==> src/rtl/des_pkg.sv <==
// Shared DES constants for the round controller: FIPS 46-3 permutation tables,
// key-rotation schedule, FSM state encoding and the permutation helpers.
package des_pkg;

  localparam int DES_BLK    = 64;
  localparam int DES_HALF   = 32;
  localparam int DES_CD     = 28;
  localparam int DES_SUBKEY = 48;

  typedef enum logic [1:0] {
    IDLE  = 2'd0,
    ROUND = 2'd1,
    DONE  = 2'd2
  } des_state_e;

  // Tables use DES bit numbering: entry n names source bit n, bit 1 = MSB.
  localparam int IP_TAB [DES_BLK] = '{
    58, 50, 42, 34, 26, 18, 10, 2,
    60, 52, 44, 36, 28, 20, 12, 4,
    62, 54, 46, 38, 30, 22, 14, 6,
    64, 56, 48, 40, 32, 24, 16, 8,
    57, 49, 41, 33, 25, 17,  9, 1,
    59, 51, 43, 35, 27, 19, 11, 3,
    61, 53, 45, 37, 29, 21, 13, 5,
    63, 55, 47, 39, 31, 23, 15, 7
  };

  localparam int PC1_TAB [2*DES_CD] = '{
    57, 49, 41, 33, 25, 17,  9,
     1, 58, 50, 42, 34, 26, 18,
    10,  2, 59, 51, 43, 35, 27,
    19, 11,  3, 60, 52, 44, 36,
    63, 55, 47, 39, 31, 23, 15,
     7, 62, 54, 46, 38, 30, 22,
    14,  6, 61, 53, 45, 37, 29,
    21, 13,  5, 28, 20, 12,  4
  };

  localparam int PC2_TAB [DES_SUBKEY] = '{
    14, 17, 11, 24,  1,  5,
     3, 28, 15,  6, 21, 10,
    23, 19, 12,  4, 26,  8,
    16,  7, 27, 20, 13,  2,
    41, 52, 31, 37, 47, 55,
    30, 40, 51, 45, 33, 48,
    44, 49, 39, 56, 34, 53,
    46, 42, 50, 36, 29, 32
  };

  // Left-rotation amount for encrypt rounds 1..16 (index = round - 1).
  localparam logic [1:0] SHIFT_TAB [16] = '{
    2'd1, 2'd1, 2'd2, 2'd2, 2'd2, 2'd2, 2'd2, 2'd2,
    2'd1, 2'd2, 2'd2, 2'd2, 2'd2, 2'd2, 2'd2, 2'd1
  };

  function automatic logic [1:DES_BLK] des_ip(input logic [1:DES_BLK] blk);
    logic [1:DES_BLK] res;
    for (int i = 0; i < DES_BLK; i++) res[i+1] = blk[IP_TAB[i]];
    return res;
  endfunction

  function automatic logic [1:2*DES_CD] des_pc1(input logic [1:DES_BLK] key);
    logic [1:2*DES_CD] res;
    for (int i = 0; i < 2*DES_CD; i++) res[i+1] = key[PC1_TAB[i]];
    return res;
  endfunction

  function automatic logic [1:DES_SUBKEY] des_pc2(input logic [1:2*DES_CD] cd);
    logic [1:DES_SUBKEY] res;
    for (int i = 0; i < DES_SUBKEY; i++) res[i+1] = cd[PC2_TAB[i]];
    return res;
  endfunction

  function automatic logic [1:DES_CD] rotl28(input logic [1:DES_CD] x, input logic [1:0] amt);
    case (amt)
      2'd1:    return {x[2:DES_CD], x[1]};
      2'd2:    return {x[3:DES_CD], x[1:2]};
      default: return x;
    endcase
  endfunction

  function automatic logic [1:DES_CD] rotr28(input logic [1:DES_CD] x, input logic [1:0] amt);
    case (amt)
      2'd1:    return {x[DES_CD], x[1:DES_CD-1]};
      2'd2:    return {x[DES_CD-1:DES_CD], x[1:DES_CD-2]};
      default: return x;
    endcase
  endfunction

endpackage

==> src/rtl/des_key_sched.sv <==
// DES key schedule: holds C/D, presents this round's rotated halves through
// PC-2 as the subkey, and commits the rotation when the round advances.
module des_key_sched
  import des_pkg::*;
(
  input  logic                  clk,
  input  logic                  rst_n,
  input  logic                  load,
  input  logic                  step,
  input  logic                  mode,
  input  logic [3:0]            rnd,
  input  logic [1:DES_BLK]      key,
  output logic [1:DES_SUBKEY]   f_k
);

  logic [1:DES_CD]   c_q, d_q;
  logic [1:DES_CD]   c_rot, d_rot;
  logic [1:2*DES_CD] cd_load;
  logic [1:0]        amt;
  logic [3:0]        dec_idx;

  assign cd_load = des_pc1(key);

  // Decrypt round rnd+1 undoes encrypt shift s[17-rnd]; that table index is
  // 16-rnd, i.e. (0 - rnd) mod 16. Round 1 (rnd=0) needs no rotation.
  assign dec_idx = 4'd0 - rnd;

  // NOTE: every always_comb output gets a default before any branch, so no
  // path leaves it unassigned and no latch is inferred.
  always_comb begin
    amt   = 2'd0;
    c_rot = c_q;
    d_rot = d_q;
    if (!mode) begin
      amt   = SHIFT_TAB[rnd];
      c_rot = rotl28(c_q, amt);
      d_rot = rotl28(d_q, amt);
    end else begin
      if (rnd != 4'd0) amt = SHIFT_TAB[dec_idx];
      c_rot = rotr28(c_q, amt);
      d_rot = rotr28(d_q, amt);
    end
  end

  assign f_k = des_pc2({c_rot, d_rot});

  // NOTE: sequential state is written with <= so all flops sample the
  // pre-edge values; blocking '=' stays in the combinational blocks.
  always_ff @(posedge clk or negedge rst_n) begin
    if (!rst_n) begin
      c_q <= '0;
      d_q <= '0;
    end else if (load) begin
      c_q <= cd_load[1:DES_CD];
      d_q <= cd_load[DES_CD+1:2*DES_CD];
    end else if (step) begin
      c_q <= c_rot;
      d_q <= d_rot;
    end
  end

endmodule

==> src/rtl/des_round_ctrl.sv <==
// Iterative DES round controller: IP on acceptance, sixteen Feistel rounds
// through an external f-function, then holds R16||L16 until taken downstream.
module des_round_ctrl
  import des_pkg::*;
(
  input  logic                  clk,
  input  logic                  rst_n,
  input  logic                  in_valid,
  output logic                  in_ready,
  input  logic [1:DES_BLK]      in_data,
  input  logic [1:DES_BLK]      in_key,
  input  logic                  decrypt,
  output logic [1:DES_HALF]     f_r,
  output logic [1:DES_SUBKEY]   f_k,
  input  logic [1:DES_HALF]     f_out,
  output logic [3:0]            round_idx,
  output logic                  out_valid,
  input  logic                  out_ready,
  output logic [1:DES_BLK]      out_data
);

  des_state_e          state_q, state_d;
  logic [1:DES_HALF]   l_q, l_d;
  logic [1:DES_HALF]   r_q, r_d;
  logic [3:0]          rnd_q, rnd_d;
  logic                mode_q, mode_d;
  logic [1:DES_BLK]    ip_blk;
  logic                accept;
  logic                step;

  assign ip_blk = des_ip(in_data);
  assign accept = in_valid && (state_q == IDLE);
  assign step   = (state_q == ROUND);

  des_key_sched u_key_sched (
    .clk   (clk),
    .rst_n (rst_n),
    .load  (accept),
    .step  (step),
    .mode  (mode_q),
    .rnd   (rnd_q),
    .key   (in_key),
    .f_k   (f_k)
  );

  always_comb begin
    state_d = state_q;
    l_d     = l_q;
    r_d     = r_q;
    rnd_d   = rnd_q;
    mode_d  = mode_q;
    unique case (state_q)
      IDLE: begin
        if (in_valid) begin
          state_d = ROUND;
          l_d     = ip_blk[1:DES_HALF];
          r_d     = ip_blk[DES_HALF+1:DES_BLK];
          rnd_d   = 4'd0;
          mode_d  = decrypt;
        end
      end
      ROUND: begin
        l_d   = r_q;
        r_d   = l_q ^ f_out;
        rnd_d = rnd_q + 4'd1;
        if (rnd_q == 4'd15) state_d = DONE;
      end
      DONE: begin
        if (out_ready) state_d = IDLE;
      end
      default: state_d = IDLE;
    endcase
  end

  always_ff @(posedge clk or negedge rst_n) begin
    if (!rst_n) begin
      state_q <= IDLE;
      l_q     <= '0;
      r_q     <= '0;
      rnd_q   <= '0;
      mode_q  <= 1'b0;
    end else begin
      state_q <= state_d;
      l_q     <= l_d;
      r_q     <= r_d;
      rnd_q   <= rnd_d;
      mode_q  <= mode_d;
    end
  end

  // Handshake outputs decode registered state only; no path from in_valid/out_ready.
  assign in_ready  = (state_q == IDLE);
  assign out_valid = (state_q == DONE);
  assign round_idx = (state_q == ROUND) ? rnd_q : 4'd0;
  assign f_r       = r_q;
  assign out_data  = {r_q, l_q};

endmodule

==> config.mk <==
export PLATFORM = ihp-sg13g2
export DESIGN_NAME = des_round_ctrl
export DESIGN_NICKNAME = d
export VERILOG_FILES = /design/src/rtl/des_pkg.sv /design/src/rtl/des_key_sched.sv /design/src/rtl/des_round_ctrl.sv
export SDC_FILE = /design/constraint.sdc
export NUM_CORES = 1
export LEC_CHECK = 0
export BUFFER_PORTS_ARGS = -buffer_cell sg13g2_buf_2
export CAP_MARGIN = 30
export CORE_AREA = 22 22 288 291
export DETAILED_ROUTE_END_ITERATION = 10
export DIE_AREA = 0 0 310 313
export PLACE_DENSITY = 0.44
export SYNTH_ARGS = -nofsm -noshare
export SYNTH_HDL_FRONTEND = slang
export SYNTH_SLANG_ARGS = --single-unit
==> constraint.sdc <==
create_clock -name clk -period 4.12 [get_ports clk]
set_clock_uncertainty 0.05 [all_clocks]
set_input_delay 0.618 -clock clk [delete_from_list [all_inputs] [get_ports clk]]
set_output_delay 0.618 -clock clk [all_outputs]
set_load 0.02 [all_outputs]
==> ihp-sg13g2_excerpts/config.mk <==
# Some lines of ihp-sg13g2/config.mk
# The design's config.mk overrides what is set with ?=.
export DONT_USE_CELLS += \
sg13g2_lgcp_1 \
sg13g2_sighold \
sg13g2_slgcp_1 \
sg13g2_dfrbp_2
export MIN_ROUTING_LAYER    ?= Metal2
export MAX_ROUTING_LAYER    ?= Metal5
==> ihp-sg13g2_excerpts/tech.lef <==
# Some lines of ihp-sg13g2/lef/sg13g2_tech.lef
LAYER Metal2
  TYPE ROUTING ;
  DIRECTION VERTICAL ;
  PITCH 0.48 ;
  WIDTH 0.20 ;
END Metal2
LAYER Metal3
  TYPE ROUTING ;
  DIRECTION HORIZONTAL ;
  PITCH 0.42 ;
  WIDTH 0.20 ;
END Metal3
LAYER Metal4
  TYPE ROUTING ;
  DIRECTION VERTICAL ;
  PITCH 0.48 ;
  WIDTH 0.20 ;
END Metal4
LAYER Metal5
  TYPE ROUTING ;
  DIRECTION HORIZONTAL ;
  PITCH 0.42 ;
  WIDTH 0.20 ;
END Metal5
# Some lines of ihp-sg13g2/lef/sg13g2_stdcell.lef
SITE CoreSite
  CLASS CORE ;
  SIZE 0.48 BY 3.78 ;
END CoreSite
==> ihp-sg13g2_excerpts/setRC.tcl <==
# Some lines of ihp-sg13g2/setRC.tcl
# kohm/um and pF/um, for estimates until the routed wires are extracted.
set_layer_rc -layer Metal2 -resistance 2.53519E-03 -capacitance 1.69121E-04
set_layer_rc -layer Metal3 -resistance 1.54329E-03 -capacitance 1.82832E-04
set_layer_rc -layer Metal4 -resistance 6.31424E-04 -capacitance 1.66454E-04
set_layer_rc -layer Metal5 -resistance 6.84051E-04 -capacitance 8.57431E-05
set_wire_rc -signal -resistance 2.07259E-03 -capacitance 1.73072E-04
set_wire_rc -clock -resistance 2.48603E-03 -capacitance 1.44812E-04
==> ihp-sg13g2_excerpts/cells.lib <==
/* Excerpt of the cell library that the flow read, with its values unchanged. Cells: for some kinds
   of gate, the type with the most total area after synthesis of the first run. Some cells of the
   worst setup path after synthesis of the first run are included. Delay tables are given for some
   arcs of that path. Where several tables fit an arc's edges, the slowest sets its delay; tables
   that set no delay on this path are left out. Everything else is left out. */
/* ihp-sg13g2/lib/sg13g2_stdcell_typ_1p20V_25C.lib */
library (sg13g2_stdcell_typ_1p20V_25C) {
  delay_model : table_lookup;
  capacitive_load_unit (1,pf);
  leakage_power_unit : "1pW";
  time_unit : "1ns";
  voltage_unit : "1V";
  nom_temperature : 25;
  nom_voltage : 1.2;
  operating_conditions (sg13g2_stdcell_typ_1p20V_25C) {
    process : 1;
    temperature : 25;
    voltage : 1.2;
  }
  lu_table_template (TIMING_DELAY_7x7ds1) {
    variable_1 : input_net_transition;
    variable_2 : total_output_net_capacitance;
  }
  cell (sg13g2_a21o_1) {
    area : 12.7008;
    pin (X) {
      direction : "output";
      function : "((A1*A2)+B1)";
      timing () {
        related_pin : "A2";
        timing_sense : positive_unate;
        timing_type : combinational;
        when : "!B1";
        cell_fall (TIMING_DELAY_7x7ds1) {
          index_1 ("0.0186, 0.0966, 0.174, 0.3294, 0.6408, 1.263, 2.5074");
          index_2 ("0.001, 0.0234, 0.039, 0.0648, 0.108, 0.18, 0.3");
          values ( \
            "0.100553, 0.165033, 0.201213, 0.259171, 0.355489, 0.515701, 0.782203", \
            "0.131804, 0.196942, 0.23306, 0.291116, 0.387456, 0.548023, 0.814058", \
            "0.153553, 0.220067, 0.256482, 0.31468, 0.411171, 0.57123, 0.837844", \
            "0.18601, 0.25557, 0.292401, 0.350942, 0.447564, 0.607951, 0.87445", \
            "0.229472, 0.306266, 0.343796, 0.40263, 0.499519, 0.660145, 0.926723", \
            "0.282862, 0.371853, 0.412092, 0.472445, 0.56862, 0.728643, 0.996356", \
            "0.351107, 0.459021, 0.503041, 0.567354, 0.664991, 0.826321, 1.09324" \
          );
        }
      }
    }
    pin (A1) {
      direction : "input";
      capacitance : 0.00271758;
    }
    pin (A2) {
      direction : "input";
      capacitance : 0.00280734;
    }
    pin (B1) {
      direction : "input";
      capacitance : 0.00263163;
    }
  }
  cell (sg13g2_a22oi_1) {
    area : 10.8486;
    cell_leakage_power : 138.865;
    pin (Y) {
      direction : "output";
      function : "!((A1*A2)+(B1*B2))";
    }
    pin (A1) {
      direction : "input";
      capacitance : 0.00310361;
    }
    pin (A2) {
      direction : "input";
      capacitance : 0.00309569;
    }
    pin (B1) {
      direction : "input";
      capacitance : 0.00303787;
    }
    pin (B2) {
      direction : "input";
      capacitance : 0.00301539;
    }
  }
  cell (sg13g2_buf_1) {
    area : 7.2576;
    cell_leakage_power : 110.317;
    pin (X) {
      direction : "output";
      function : "A";
    }
    pin (A) {
      direction : "input";
      capacitance : 0.00226339;
    }
  }
  cell (sg13g2_dfrbpq_1) {
    area : 48.9888;
    cell_leakage_power : 510.516;
    pin (Q) {
      direction : "output";
      function : "IQ";
      timing () {
        related_pin : "CLK";
        timing_sense : non_unate;
        timing_type : rising_edge;
        cell_fall (TIMING_DELAY_7x7ds1) {
          index_1 ("0.0186, 0.0966, 0.174, 0.3294, 0.6408, 1.263, 2.5074");
          index_2 ("0.001, 0.0234, 0.039, 0.0648, 0.108, 0.18, 0.3");
          values ( \
            "0.154285, 0.209118, 0.243731, 0.300859, 0.396453, 0.555453, 0.820278", \
            "0.191894, 0.246853, 0.281603, 0.338701, 0.434144, 0.593605, 0.857955", \
            "0.217177, 0.272107, 0.306819, 0.363899, 0.459339, 0.618299, 0.883161", \
            "0.253708, 0.308658, 0.343414, 0.400468, 0.495945, 0.654813, 0.919667", \
            "0.304544, 0.359502, 0.394272, 0.451322, 0.546755, 0.705678, 0.97054", \
            "0.373717, 0.428682, 0.463415, 0.520528, 0.615938, 0.774976, 1.03977", \
            "0.460282, 0.51517, 0.549932, 0.607023, 0.702482, 0.861511, 1.12629" \
          );
        }
      }
    }
    pin (CLK) {
      direction : "input";
      capacitance : 0.00276968;
    }
    pin (D) {
      direction : "input";
      capacitance : 0.00141962;
    }
    pin (RESET_B) {
      direction : "input";
      capacitance : 0.00508666;
    }
    ff (IQ,IQN) {
      clear : "RESET_B'";
      clocked_on : "CLK";
      next_state : "D";
    }
  }
  cell (sg13g2_mux2_1) {
    area : 18.144;
    cell_leakage_power : 246.339;
    pin (X) {
      direction : "output";
      function : "(!S*A0)+(S*A1)";
    }
    pin (A0) {
      direction : "input";
      capacitance : 0.00278055;
    }
    pin (A1) {
      direction : "input";
      capacitance : 0.00288461;
    }
    pin (S) {
      direction : "input";
      capacitance : 0.00505031;
    }
  }
  cell (sg13g2_nand2_1) {
    area : 7.2576;
    cell_leakage_power : 81.2456;
    pin (Y) {
      direction : "output";
      function : "!(A*B)";
    }
    pin (A) {
      direction : "input";
      capacitance : 0.00288593;
    }
    pin (B) {
      direction : "input";
      capacitance : 0.00297812;
    }
  }
}
# Yosys cells after proc, flatten, opt, wreduce, memory -nomap -nowiden
# Memory sizes are Yosys's and may differ from the RTL's.
# Index checks and enable logic that the tools add are counted.
[classes]
add_sub_neg = 2
mul = 0
n_div = 0
magnitude_cmp = 2
n_eq_ne = 11
n_shift = 0
muxes = 27
bitwise_logic = 3
n_reduce_logical = 10
[ops]
columns = ["operator", "n"]
rows = [
  ["28-bit case mux with 2 select lines", 4],
  ["28-bit 2-to-1 mux", 6],
  ["32-bit case mux with 2 select lines", 2],
  ["32-bit 2-to-1 mux", 2],
  ["32-bit XOR", 1],
  ["2-bit 2-to-1 mux", 9],
  ["5-bit greater-or-equal comparator, second input constant", 2],
  ["4-bit NOT with 5-bit output", 2],
  ["4-bit 2-to-1 mux", 2],
  ["4-bit case mux with 2 select lines", 1],
  ["4-bit nonzero test", 2],
  ["2-bit by 1-bit == test with 1-bit output, second input constant", 3],
  ["2-bit == test, second input constant", 3],
  ["2-bit case mux with 3 select lines", 1],
  ["3-bit AND reduction", 2],
  ["4-bit by 1-bit adder with 4-bit output, second input constant", 1],
  ["4-bit == test, second input constant", 1],
  ["2-bit by 1-bit inequality test with 1-bit output, second input constant", 2],
  ["4-bit by 1-bit inequality test with 1-bit output, second input constant", 1],
  ["2-bit AND reduction", 2],
  ["2-bit nonzero test", 2],
  ["1-bit by 4-bit subtractor with 4-bit output, first input constant", 1],
  ["2-bit zero test", 1],
  ["2-bit inequality test, second input constant", 1],
  ["1-bit logical AND", 1],
]
[word_totals]
register_bits = 127
latch_bits = 0
ramBits = 0
rom_bits = 64
input_bits = 165
output_inout_bits = 150
elab_cells = 66
memories = 2
[mem_list]
columns = ["name", "words", "width", "rd", "rd_clocked_by_memory_dff", "write_ports", "line", "source"]
rows = [
  ["(no name shown)", 16, 2, 1, 0, 0, "des_key_sched.sv:35", "amt = SHIFT_TAB[rnd];"],
  ["(no name shown)", 16, 2, 1, 0, 0, "des_key_sched.sv:39", "if (rnd != 4'd0) amt = SHIFT_TAB[dec_idx];"],
]

# Logic depth before layout (Yosys ltp)
# Gate-level depths: netlist of the first run.
[logic_depth]
word_depth = 12
depth_mapped = 11
mapped_depth_nobuf = 6

# By module
# Synthesis of the first run repeated with hierarchy kept, for this count alone.
[unflattened]
hier_cells = 1116
hier_area_um2 = 16798.1
[modules_own_cells]
columns = ["module", "n_inst", "cells_per_inst", "area_each_um2", "seq_area_each_um2"]
rows = [
  ["des_key_sched", 1, 660, 9329.3, 2743.4],
  ["des_round_ctrl", 1, 456, 7468.8, 3478.2],
]

# Least setup slack after synthesis of the first run
# Ideal clock, no wire load.
[synth_path]
kind = "register to output"
start = "register rnd_q[0]"
end = "output f_k[27] in the netlist's numbering"
t_arrival_ns = 1.114
t_required_ns = 3.452
slack_ns = 2.338
stages_incl_launch_ff = 12
n_path_buf = 5
path_cell_list = "dfrbpq_1 > buf_8 > nand2b_2 > buf_8 > a21oi_2 > buf_8 > nand2b_2 > buf_8 > buf_8 > a22oi_1 > a21o_1 > inv_1"
[synth_between]
elab_chain_cells = 10
word_cells_on_any_way = 19
classes_between = "add/sub (1); eq/ne (4); mux (9); bitwise (2); reduce/logical (1); memory (2)"
[synth_lines]
columns = ["item", "line", "source"]
rows = [
  ["start: declaration", "des_round_ctrl.sv:25", "logic [3:0] rnd_q, rnd_d;"],
  ["start signal: assignment", "des_round_ctrl.sv:86", "rnd_q <= rnd_d;"],
  ["1-bit by 4-bit subtractor with 4-bit output", "des_key_sched.sv:26", "assign dec_idx = 4'd0 - rnd;"],
  ["4-bit NOT with 5-bit output (implied by the code)", "des_key_sched.sv:39", ""],
  ["memory read 16 x 2 bit", "--", ""],
  ["2-bit 2-to-1 mux (implied by the code) (2 in series)", "des_key_sched.sv:39", ""],
  ["2-bit 2-to-1 mux", "des_key_sched.sv:39", ""],
  ["2-bit 2-to-1 mux", "des_key_sched.sv:34", "if (!mode) begin"],
  ["2-bit == test / 2-bit by 1-bit == test with 1-bit output (equally long branches)", "des_pkg.sv:83", "case (amt)"],
  ["28-bit case mux with 2 select lines", "des_pkg.sv:83", ""],
  ["28-bit 2-to-1 mux (*)", "des_key_sched.sv:34", ""],
  ["end: declaration", "des_round_ctrl.sv:14", "output logic [1:DES_SUBKEY] f_k,"],
]
# Every way passes the cells marked *; elsewhere a longest branch is shown, timed or not. The select of a mux whose other input is x is not followed.

# Worst setup path after layout of the first run
[layout_path]
start = "register rnd_q[1]"
end = "output f_k[48] in the netlist's numbering"
# Same word-level chain as after synthesis.

# The excerpt's cells in the synthesized netlist of the first run
[synth_cells_by_type]
columns = ["cell_type", "n", "total_area_um2"]
rows = [
  ["dfrbpq_1", 127, 6221.6],
  ["a22oi_1", 157, 1703.2],
  ["mux2_1", 76, 1378.9],
  ["nand2_1", 177, 1284.6],
  ["buf_1", 134, 972.5],
  ["a21o_1", 47, 596.9],
  ["types not in the excerpt (25)", 477, 5272.6],
  ["all cells", 1195, 17430.4],
]

# Cell delays on the worst setup path before layout of the first run
# Ideal clock, no wire load.
[synth_launch]
kind = "register to output"
launch_clock_arrival_ns = 0.0000
[synth_path_arcs]
columns = ["cell_type", "pins", "edges", "input_transition_ns", "fanout", "load_pF", "cell_delay_ns", "t_out_ns"]
rows = [
  ["dfrbpq_1", "CLK -> Q", "rise -> fall", 0.0000, 1, 0.0084, 0.1635, 0.1635],
  ["buf_8", "A -> X", "fall -> fall", 0.0358, 9, 0.0242, 0.0794, 0.2429],
  ["nand2b_2", "A_N -> Y", "fall -> fall", 0.0252, 1, 0.0084, 0.1043, 0.3472],
  ["buf_8", "A -> X", "fall -> fall", 0.0465, 6, 0.0202, 0.0831, 0.4303],
  ["a21oi_2", "A2 -> Y", "fall -> rise", 0.0241, 1, 0.0087, 0.0757, 0.5060],
  ["buf_8", "A -> X", "rise -> rise", 0.0634, 8, 0.0261, 0.0875, 0.5935],
  ["nand2b_2", "A_N -> Y", "rise -> rise", 0.0285, 1, 0.0087, 0.0844, 0.6779],
  ["buf_8", "A -> X", "rise -> rise", 0.0360, 4, 0.0464, 0.0821, 0.7600],
  ["buf_8", "A -> X", "rise -> rise", 0.0370, 10, 0.0343, 0.0779, 0.8379],
  ["a22oi_1", "A2 -> Y", "rise -> fall", 0.0312, 1, 0.0028, 0.0608, 0.8988],
  ["a21o_1", "A2 -> X", "fall -> fall", 0.0574, 2, 0.0061, 0.1309, 1.0296],
  ["inv_1", "A -> Y", "fall -> rise", 0.0367, 1, 0.0200, 0.0842, 1.1138],
]
[synth_path_end]
t_arrival_ns = 1.1138
t_required_ns = 3.4520
slack_ns = 2.3382

==> results of run 1 <==
[worst max-delay path, delay by kind of cell, from the launching register on]
| family | cells | cell delay (ns) |
|---|---|---|
| AO/OA/AOI/OAI | 2 | 0.49 |
| buffers and inverters | 5 | 1.06 |
| flip-flops | 1 | 0.24 |
| AND/OR/NAND/NOR | 2 | 0.33 |
[metrics by stage]
stage	hold WS [ns]	setup slack (ns)	area [sq um]	cells
2_1_floorplan	0.291	2.34	17400	1195
5_1_grt	0.284	0.779	20900	1517
6_report	0.265	0.970	20900	1517
3_5_place_dp	0.260	1.35	19400	1467
4_1_cts	0.267	0.932	20900	1517
3_3_place_gp	0.259	1.42	19400	1467
[per-layer routing]
metal	wire, um	vias to the layer above
Metal2	28500	4806
Metal4	1460	9
Metal3	28600	258
Metal1	-	4981
Metal5	57	-
[area by class of cell]
cell class	instances	share of cell area
inverters	43	0.0112
flip-flops and latches	127	0.298
multi-input cells	816	0.426
clock inverters	1	0.000260
clock buffers	49	0.0719
repair buffers	481	0.193
[state kept, by name, summed over array words and instances, names as in the netlist]
| signal | flops |
|---|---|
| mode_q | 1 |
| rnd_q | 4 |
| u_key_sched.c_q | 28 |
| l_q | 32 |
| state_q | 2 |
| u_key_sched.d_q | 28 |
| f_r | 32 |
[path summary, 6_finish.rpt]
| path | end | slack, ns | cells after the start |
|---|---|---|---|
| worst min register to register | f_r[16] | 0.27 | 2 |
| worst max register to register | u_key_sched.d_q[4] | 1.83 | 10 |
| max in group asynchronous | u_key_sched.c_q[17] | 2.51 | 5 |
| min in group asynchronous | f_r[9] | 0.43 | 1 |
| worst min-delay path | f_r[16] | 0.27 | 2 |
| worst max-delay path | f_k[48] | 0.97 | 9 |
[logic make-up after synthesis]
| group | count (synthesis) |
|---|---|
| buffers and inverters | 252 |
| AOI/OAI and AO/OA | 401 |
| xor gates and xnor gates | 32 |
| muxes | 76 |
| DFF | 127 |
| and+or+nand+nor | 307 |
[placed cells by master (no fill, tap or decap), types with 8 or more instances in the layout]
master      n
inv_1      44
a221oi_1   74
mux2_1     76
xor2_1     32
buf_16     16
o21ai_1    95
nand2_1   177
buf_1     175
nor2_1     24
a22oi_1   157
buf_2     306
nor3_1      8
buf_8      33
nand2b_1   15
nand3_1    28
nand4_1     8
a21oi_1    14
nor2b_1    25
a21oi_2    14
a21o_1     47
dfrbpq_1  127
==> metrics.csv, run 1 <==
metric,value,unit
Post-CTS Setup Bufs,0,
CTS Buf Count,49,
post-synthesis compound-gate area fraction,0.262,
core box area,70400,sq um
Fin Setup TNS,0,ns
synthesis-stage register bit count,127,
Crit path largest cell delay,0.35,ns
RSZ-0062 raised after global routing,no,
full die area,97000,sq um
"Critical Path, Cell by Cell",buf_1 > or2_1 > buf_1 > nor3_2 > buf_1 > buf_1 > a221oi_1 > a221oi_1 > buf_2,
CP Capture Type,primary output,
syn avg cell area,14.6,sq um
outcome,"finished, violations left",
"antenna viol nets, final",0,
Worst EP required,3.45,ns
Worst-Margin Slew,0.377,ns
mux cell area share after synthesis,0.0791,
Worst EP arrival,2.48,ns
Residual DRC,0,
Mapped Area,17400,sq um
sequential fraction of the synthesis area,0.357,
root buffer cell,buf_8,
FILL cells,4876,
reg2reg start,rnd_q[1],
Final GP Congestion,0.614,
Synth top area share,0.357,
ANT cells,0,
HPWL after DPL,47200,um
top-level port count,315,
via count,10100,
clk slew on worst S/H paths,0.03,ns
Synth area leaders,"dfrbpq_1, a22oi_1, mux2_1",
Rows,70,
Mapped Cells,1195,
Pins Over Slew Limit,0,
largest net degree at the start of global routing,17,
Layout area overhead,19.9,%
H-tree lvl count,5,
main combinational cell family by area after synthesis,compound AO/OA/AOI/OAI gates,
synth cell count leaders,"nand2_1, a22oi_1, buf_1",
Initial Util,0.248,
Global Route Metal3 Usage,0.134,
max-cap violations,0,
PortBufs,306,
NumNets Final,1683,
Tot GR Track Use,0.0775,
die span in x,310,um
synth unique cells,31,
max-fanout violation count,1,
Max Root-Sink Buffers,3,
Die Ht,313,um
area of the multi-input gates,8900,sq um
Resized Gates After CTS,0,
clk sink count,127,
final core occ,0.297,
GRT Metal4 Usage,0.000530,
Tmin final,3.15,ns
worst skew pair latency,0.38,ns
setup violators final,0,
failing checks,max-fanout violations,
HP Class,reg -> reg,
Fmax,0.317,GHz
Slew HR,0.850,
Final Hold Vio Count,0,
Post-CTS Hold Fix Bufs,0,
Via-to-Cell Ratio,6.63,
Mapped Nets,1360,
worst-path fanout max,8,
fin crit share,0.765,
number of DRC markers in iteration 0,530,
tap cells,0,
yosys warns,1,
gr ovfl total,0,
most frequent CP cell,buf_1,
ratio of cells with drive above 1 in the final layout,0.249,
crit path launch,rnd_q[1],
vias in the first global route,10600,
dominant synthesized flop cell,dfrbpq_1,
Top Usage Layer GRT,Metal2,
post-synthesis xor/xnor area fraction,0.0266,
Worst path slowest cell,a221oi_1,
Wirelength per Cell,38.6,um
post-synthesis simple-gate area fraction,0.143,
final wirelength,58500,um
"count leader, synth",nand2_1,
Pre-Repair DR Iteration Count,4,
CP startpoint kind,flip-flop,
hold path start,f_r[16],
biggest area consumer among synthesized cells,dfrbpq_1,
antenna violations before repair,0,
TritonCTS clock tree,done,
Metal2 Use GR,0.179,
Crit Path Class,reg -> out,
first-pass GRT wire length,84700,um
FF/Latch Area,6220,sq um
Power of run 1 is not shown: default switching activity piles up to over one toggle a cycle in this logic, so the estimate is an artifact.
==> inputs of run 2 (changes only) <==
--- a/config.mk
+++ b/config.mk
@@ -5,12 +5,13 @@
 export SDC_FILE = /design/constraint.sdc
 export NUM_CORES = 1
 export LEC_CHECK = 0
+export ABC_AREA = 1
 export BUFFER_PORTS_ARGS = -buffer_cell sg13g2_buf_2
 export CAP_MARGIN = 30
-export CORE_AREA = 22 22 288 291
+export CORE_AREA = 22 22 272 275
 export DETAILED_ROUTE_END_ITERATION = 10
-export DIE_AREA = 0 0 310 313
-export PLACE_DENSITY = 0.44
+export DIE_AREA = 0 0 294 297
+export PLACE_DENSITY = 0.47
 export SYNTH_ARGS = -nofsm -noshare
 export SYNTH_HDL_FRONTEND = slang
 export SYNTH_SLANG_ARGS = --single-unit
==> constraint.sdc (replaced) <==
create_clock -name clk -period 2.65 [get_ports clk]
set_clock_uncertainty 0.05 [all_clocks]
set_input_delay 0.3975 -clock clk [delete_from_list [all_inputs] [get_ports clk]]
set_output_delay 0.3975 -clock clk [all_outputs]
set_load 0.02 [all_outputs]
==> metrics.csv, run 2 <==
metric,value,unit
Crit path largest cell delay,0.24,ns
FF/Latch Area,6220,sq um
Pins Over Slew Limit,0,
most frequent CP cell,buf_1,
P_leak,2.75,uW
Initial Util,0.248,
post-synthesis xor/xnor area fraction,0,
"count leader, synth",nand2_1,
FILL cells,4309,
wire length on Metal2,22900,um
TritonCTS clock tree,done,
H-tree lvl count,5,
"commonest non-fill, non-tap cells in the layout","buf_2, nand2_1, nand3_1, buf_1, dfrbpq_1",
die span in x,294,um
via count,9315,
CP Capture Type,primary output,
Pre-Repair DR Iteration Count,4,
HPWL after DPL,41400,um
Mapped Area,15500,sq um
mux cell area share after synthesis,0,
sequential share of power,0.342,
reg2reg start,state_q[0],
ratio of cells with drive above 1 in the final layout,0.230,
antenna violations before repair,0,
Tmin final,2.44,ns
hold slack,0.161,ns
final wirelength,50100,um
root buffer cell,buf_8,
post-synthesis compound-gate area fraction,0.146,
biggest area consumer among synthesized cells,dfrbpq_1,
Logic pwr share,0.473,
"antenna viol nets, final",0,
Placement Setup Slack,0.532,ns
area of the multi-input gates,7430,sq um
main combinational cell family by area after synthesis,simple AND/OR/NAND/NOR gates,
PortBufs,306,
HP Class,in -> reg,
syn avg cell area,12.7,sq um
Max Root-Sink Buffers,3,
Synth area leaders,"dfrbpq_1, nand2_1, nand3_1",
CP startpoint kind,flip-flop,
switching pwr,5580,uW
tap cells,0,
Slew HR,0.825,
synth cell count leaders,"nand2_1, nand3_1, dfrbpq_1",
Mapped Nets,1385,
family with the most delay on the worst path,buffers and inverters,
failing checks,max-fanout violations,
"leading cell type in the layout, fill and taps excluded",buf_2,
Via-to-Cell Ratio,5.84,
WHS Path Cells,3,
top-level port count,315,
Worst EP arrival,1.99,ns
dominant synthesized flop cell,dfrbpq_1,
Internal Power,8250,uW
core box area,62300,sq um
yosys warns,1,
clk sink count,127,
CP Depth,12,
Worst EP required,2.20,ns
Fmax,0.410,GHz
worst-path fanout max,8,
max-cap violations,0,
Metal3 wire length,26400,um
Synth top area share,0.403,
clk slew on worst S/H paths,0.03,ns
Mapped Cells,1220,
worst IR drop on VDD,0.0257,V
setup violators final,0,
NumNets Final,1760,
post-synthesis simple-gate area fraction,0.334,
gr ovfl total,0,
Hold Path Sink,mode_q,
sequential fraction of the synthesis area,0.403,
WP buf/inv,6,
synth unique cells,21,
Die Ht,297,um
power per cell area,704,nW/um^2
Final Hold Vio Count,0,
"Critical Path, Cell by Cell",nand2_1 > nand2_1 > inv_4 > nor2_2 > buf_4 > buf_1 > buf_1 > buf_1 > a21oi_1 > o21ai_1 > and2_1 > buf_2,
Final GP Congestion,0.611,
switching part of the total power,0.404,
Worst-Margin Slew,0.439,ns
max-fanout violation count,1,
worst skew pair latency,0.37,ns
setup ws final,0.211,ns
Layout area overhead,27.2,%
R2R depth,9,
Metal4 WL,738,um
flop-to-flop setup slack,0.89,ns
fin crit share,0.920,
largest net degree at the start of global routing,17,
Wirelength per Cell,31.4,um
hold path start,decrypt,
vias in the first global route,10100,
outcome,"finished, violations left",
full die area,87300,sq um
Rows,66,
Tot GR Track Use,0.0753,
share of total power in the clock network,0.185,
first-pass GRT wire length,74300,um
number of DRC markers in iteration 0,419,
synthesis-stage register bit count,127,
Crit Path Class,reg -> out,
ANT cells,0,
FF-to-FF End,u_key_sched.c_q[2],
CTS Buf Count,49,
Residual DRC,0,
Worst path slowest cell,dfrbpq_1,
Post-CTS Hold Fix Bufs,0,
==> run 2: cell count changes in the layout (fill, tap and decap cells not counted), moves of 32 or more <==
| cell | change |
|---|---|
| a21o_1 | -47 |
| a21oi_1 | +66 |
| a221oi_1 | -42 |
| a22oi_1 | -108 |
| and2_1 | +43 |
| buf_1 | -33 |
| inv_1 | +69 |
| mux2_1 | -76 |
| nand2_1 | +103 |
| nand3_1 | +170 |
| nor3_1 | +32 |
| o21ai_1 | -36 |
| xor2_1 | -32 |
==> run 2: cell type report <==
cell class | count | share of cell area
inverters | 116 | 0.0332
repair buffers | 452 | 0.196
multi-input cells | 849 | 0.378
clock inverters | 1 | 0.000277
clock buffers | 49 | 0.0765
flip-flops and latches | 127 | 0.316
==> run 2: metal layers <==
metal	share of wire	GRT usage
Metal2	0.46	0.159
Metal3	0.53	0.142
Metal4	0.015	0
Metal5	0.00052	0
==> run 2: cells by family (layout without fill, tap and decap cells) <==
logic type,count (synthesis),count (layout)
flops,127,127
compound gates,220,220
buf+inv,244,618
simple gates,629,629
==> run 2: repair_timing <==
action	CTS	global route
setup buffers	0	3
resized for setup	0	2
setup endpoints to repair	0	5
==> run 2: per-stage QoR <==
step	instances	total power (uW)	utilization	instance area, sq um	TNS (ns)
finish	1594	13800	0.316	19700	0
CTS	1591	14000	0.315	19600	0
global placement	1541	11300	0.291	18100	0
global route	1594	14900	0.316	19700	-0.00395
floorplan	1220	8910	-	15500	0
detailed placement	1541	11400	0.291	18100	0
==> run 2: worst register-to-register path, stage delays in order (launching register included) <==
cell and delay (ns):
dfrbpq_1 0.18, nor2_1 0.10, nand2_1 0.24, inv_4 0.07
buf_1 0.18, buf_1 0.21, buf_1 0.21, buf_1 0.20
a22oi_1 0.14, nand2_1 0.06
==> run 2: power groups by stage <==
| stage | combinational [uW] | sequential [uW] | clock [uW] |
|---|---|---|---|
| CTS | 6610 | 4740 | 2620 |
| finish | 6540 | 4730 | 2570 |
| detailed placement | 6600 | 4750 | 0 |
| floorplan | 4200 | 4710 | 0 |
| global placement | 6570 | 4750 | 0 |
| global route | 7320 | 4860 | 2720 |
==> run 2: how the worst max path moves through the flow <==
stage | from | endpoint
final | rnd_q[0] | f_k[2]
after global routing | rnd_q[0] | f_k[19]
after CTS | rnd_q[0] | f_k[2]
after detailed placement | rnd_q[0] | f_k[2]
after global placement | rnd_q[0] | f_k[2]
after floorplan | rnd_q[0] | f_k[30]
No activity file was read; power rests on OpenSTA's default activity.
==> inputs of run 3 (changes only) <==
--- a/config.mk
+++ b/config.mk
@@ -11,7 +11,8 @@
 export CORE_AREA = 22 22 272 275
 export DETAILED_ROUTE_END_ITERATION = 10
 export DIE_AREA = 0 0 294 297
-export PLACE_DENSITY = 0.47
+export MAX_ROUTING_LAYER = Metal4
+export PLACE_DENSITY = 0.55
 export SYNTH_ARGS = -nofsm -noshare
 export SYNTH_HDL_FRONTEND = slang
 export SYNTH_SLANG_ARGS = --single-unit
==> metrics.csv, run 3 (synthesis gave the netlist of run 2 again) <==
metric,value,unit
Pre-Repair DR Iteration Count,4,
post-route insts no fill,1583,
Crit path largest cell delay,0.24,ns
H-tree lvl count,5,
Final GP Congestion,0.761,
failing checks,max-fanout violations,
Placed Instances,1533,
full die area,87300,sq um
top-level port count,315,
core box area,62300,sq um
"leading cell type in the layout, fill and taps excluded",buf_2,
Max Root-Sink Buffers,3,
max-fanout violation count,1,
Initial Util,0.248,
Worst EP arrival,2.01,ns
Crit Path Class,reg -> out,
Final Hold Vio Count,0,
number of DRC markers in iteration 0,481,
Layout area overhead,26.7,%
HP Class,in -> reg,
Pins Over Slew Limit,0,
Fin Setup TNS,0,ns
Die Ht,297,um
final wirelength,49200,um
Worst EP required,2.20,ns
NumNets Final,1749,
CP Capture Type,primary output,
clk slew on worst S/H paths,0.02,ns
FILL cells,4327,
setup violators final,0,
Wirelength per Cell,31.1,um
"Critical Path, Cell by Cell",nand2_1 > nand2_1 > inv_4 > nor2_2 > buf_2 > buf_1 > buf_1 > nand2_1 > nand3_1 > and2_1 > buf_2,
root buffer cell,buf_8,
worst skew pair latency,0.38,ns
PortBufs,306,
fin crit share,0.929,
setup ws final,0.188,ns
"commonest non-fill, non-tap cells in the layout","buf_2, nand2_1, nand3_1, dfrbpq_1, buf_1",
ratio of cells with drive above 1 in the final layout,0.236,
CP startpoint kind,flip-flop,
antenna violations before repair,0,
area of the multi-input gates,7430,sq um
gr ovfl total,0,
hold slack,0.161,ns
Worst path slowest cell,dfrbpq_1,
max-cap violations,0,
family with the most delay on the worst path,simple AND/OR/NAND/NOR gates,
WP buf/inv,5,
worst-path fanout max,8,
die span in x,294,um
Via-to-Cell Ratio,6.01,
P_leak,2.75,uW
via count,9513,
FF/Latch Area,6220,sq um
Fmax,0.406,GHz
first-pass GRT wire length,72600,um
Tmin final,2.46,ns
RSZ-0062 raised after global routing,no,
power per cell area,705,nW/um^2
vias in the first global route,10000,
Slew HR,0.794,
"antenna viol nets, final",0,
TritonCTS clock tree,done,
CTS Buf Count,49,
Tot GR Track Use,0.101,
Placement Setup Slack,0.563,ns
worst IR drop on VDD,0.0242,V
Residual DRC,0,
Worst-Margin Slew,0.517,ns
outcome,"finished, violations left",
most frequent CP cell,nand2_1,
ANT cells,0,
Rows,66,
Post-CTS Hold Fix Bufs,0,
largest net degree at the start of global routing,17,
tap cells,0,
HPWL after DPL,40300,um
clk sink count,127,
-- run 3: cell count changes in the layout (fill, tap and decap cells not counted) --
cell / before / now
buf_1: 142 / 126
buf_2: 309 / 315
buf_4: 1 / 0
nand2_1: 280 / 279
nand2_2: 1 / 2
-- run 3: timing repair --
| item | 4_1_cts | 5_1_grt |
|---|---|---|
| gates resized for setup | 0 | 2 |
| setup endpoints to repair | 0 | 7 |
| setup buffers | 0 | 0 |
-- run 3: worst paths after layout --
kind,startpoint,end,slack [ns],cells past startpoint
max,rnd_q[0],f_k[29],0.19,11
min,in_data[1],f_r[8],0.16,3
max reg2reg,state_q[0],u_key_sched.c_q[23],0.79,10
min reg2reg,u_key_sched.d_q[10],u_key_sched.d_q[10],0.27,2
max in group asynchronous,rst_n,u_key_sched.c_q[26],1.62,4
min in group asynchronous,rst_n,f_r[14],0.41,2
-- run 3: layer usage --
layer   part of all wire  track usage  vias up  wire length (um)
Metal5                 0            -        -                 0
Metal4             0.029     0.000588        0              1420
Metal3              0.50        0.133      215             24800
Metal2              0.47        0.162     4423             23000
Metal1                 -            -     4875                 -
-- run 3: cell type report --
type,instances,area share
Clock buffer,49,0.0768
Sequential cell,127,0.318
Clock inverter,1,0.000278
Timing Repair Buffer,441,0.193
Inverter,116,0.0333
Multi-Input combinational cell,849,0.379
-- run 3: power breakdown --
part           internal, uW  switching [uW]
combinational          2400            4100
sequential             4030             690
clock                  1790             789
-- run 3: through the flow --
stage           util  cell area (sq um)  total power, uW
2_1_floorplan      -              15500             8910
3_3_place_gp   0.290              18100            11200
3_5_place_dp   0.290              18100            11300
4_1_cts        0.314              19600            13900
5_1_grt        0.315              19600            14800
6_report       0.315              19600            13800
-- run 3: tightest hold or removal path, cell delays in order --
cell,delay [ns]
buf_2,0.06
nand2_1,0.03
nand3_1,0.06
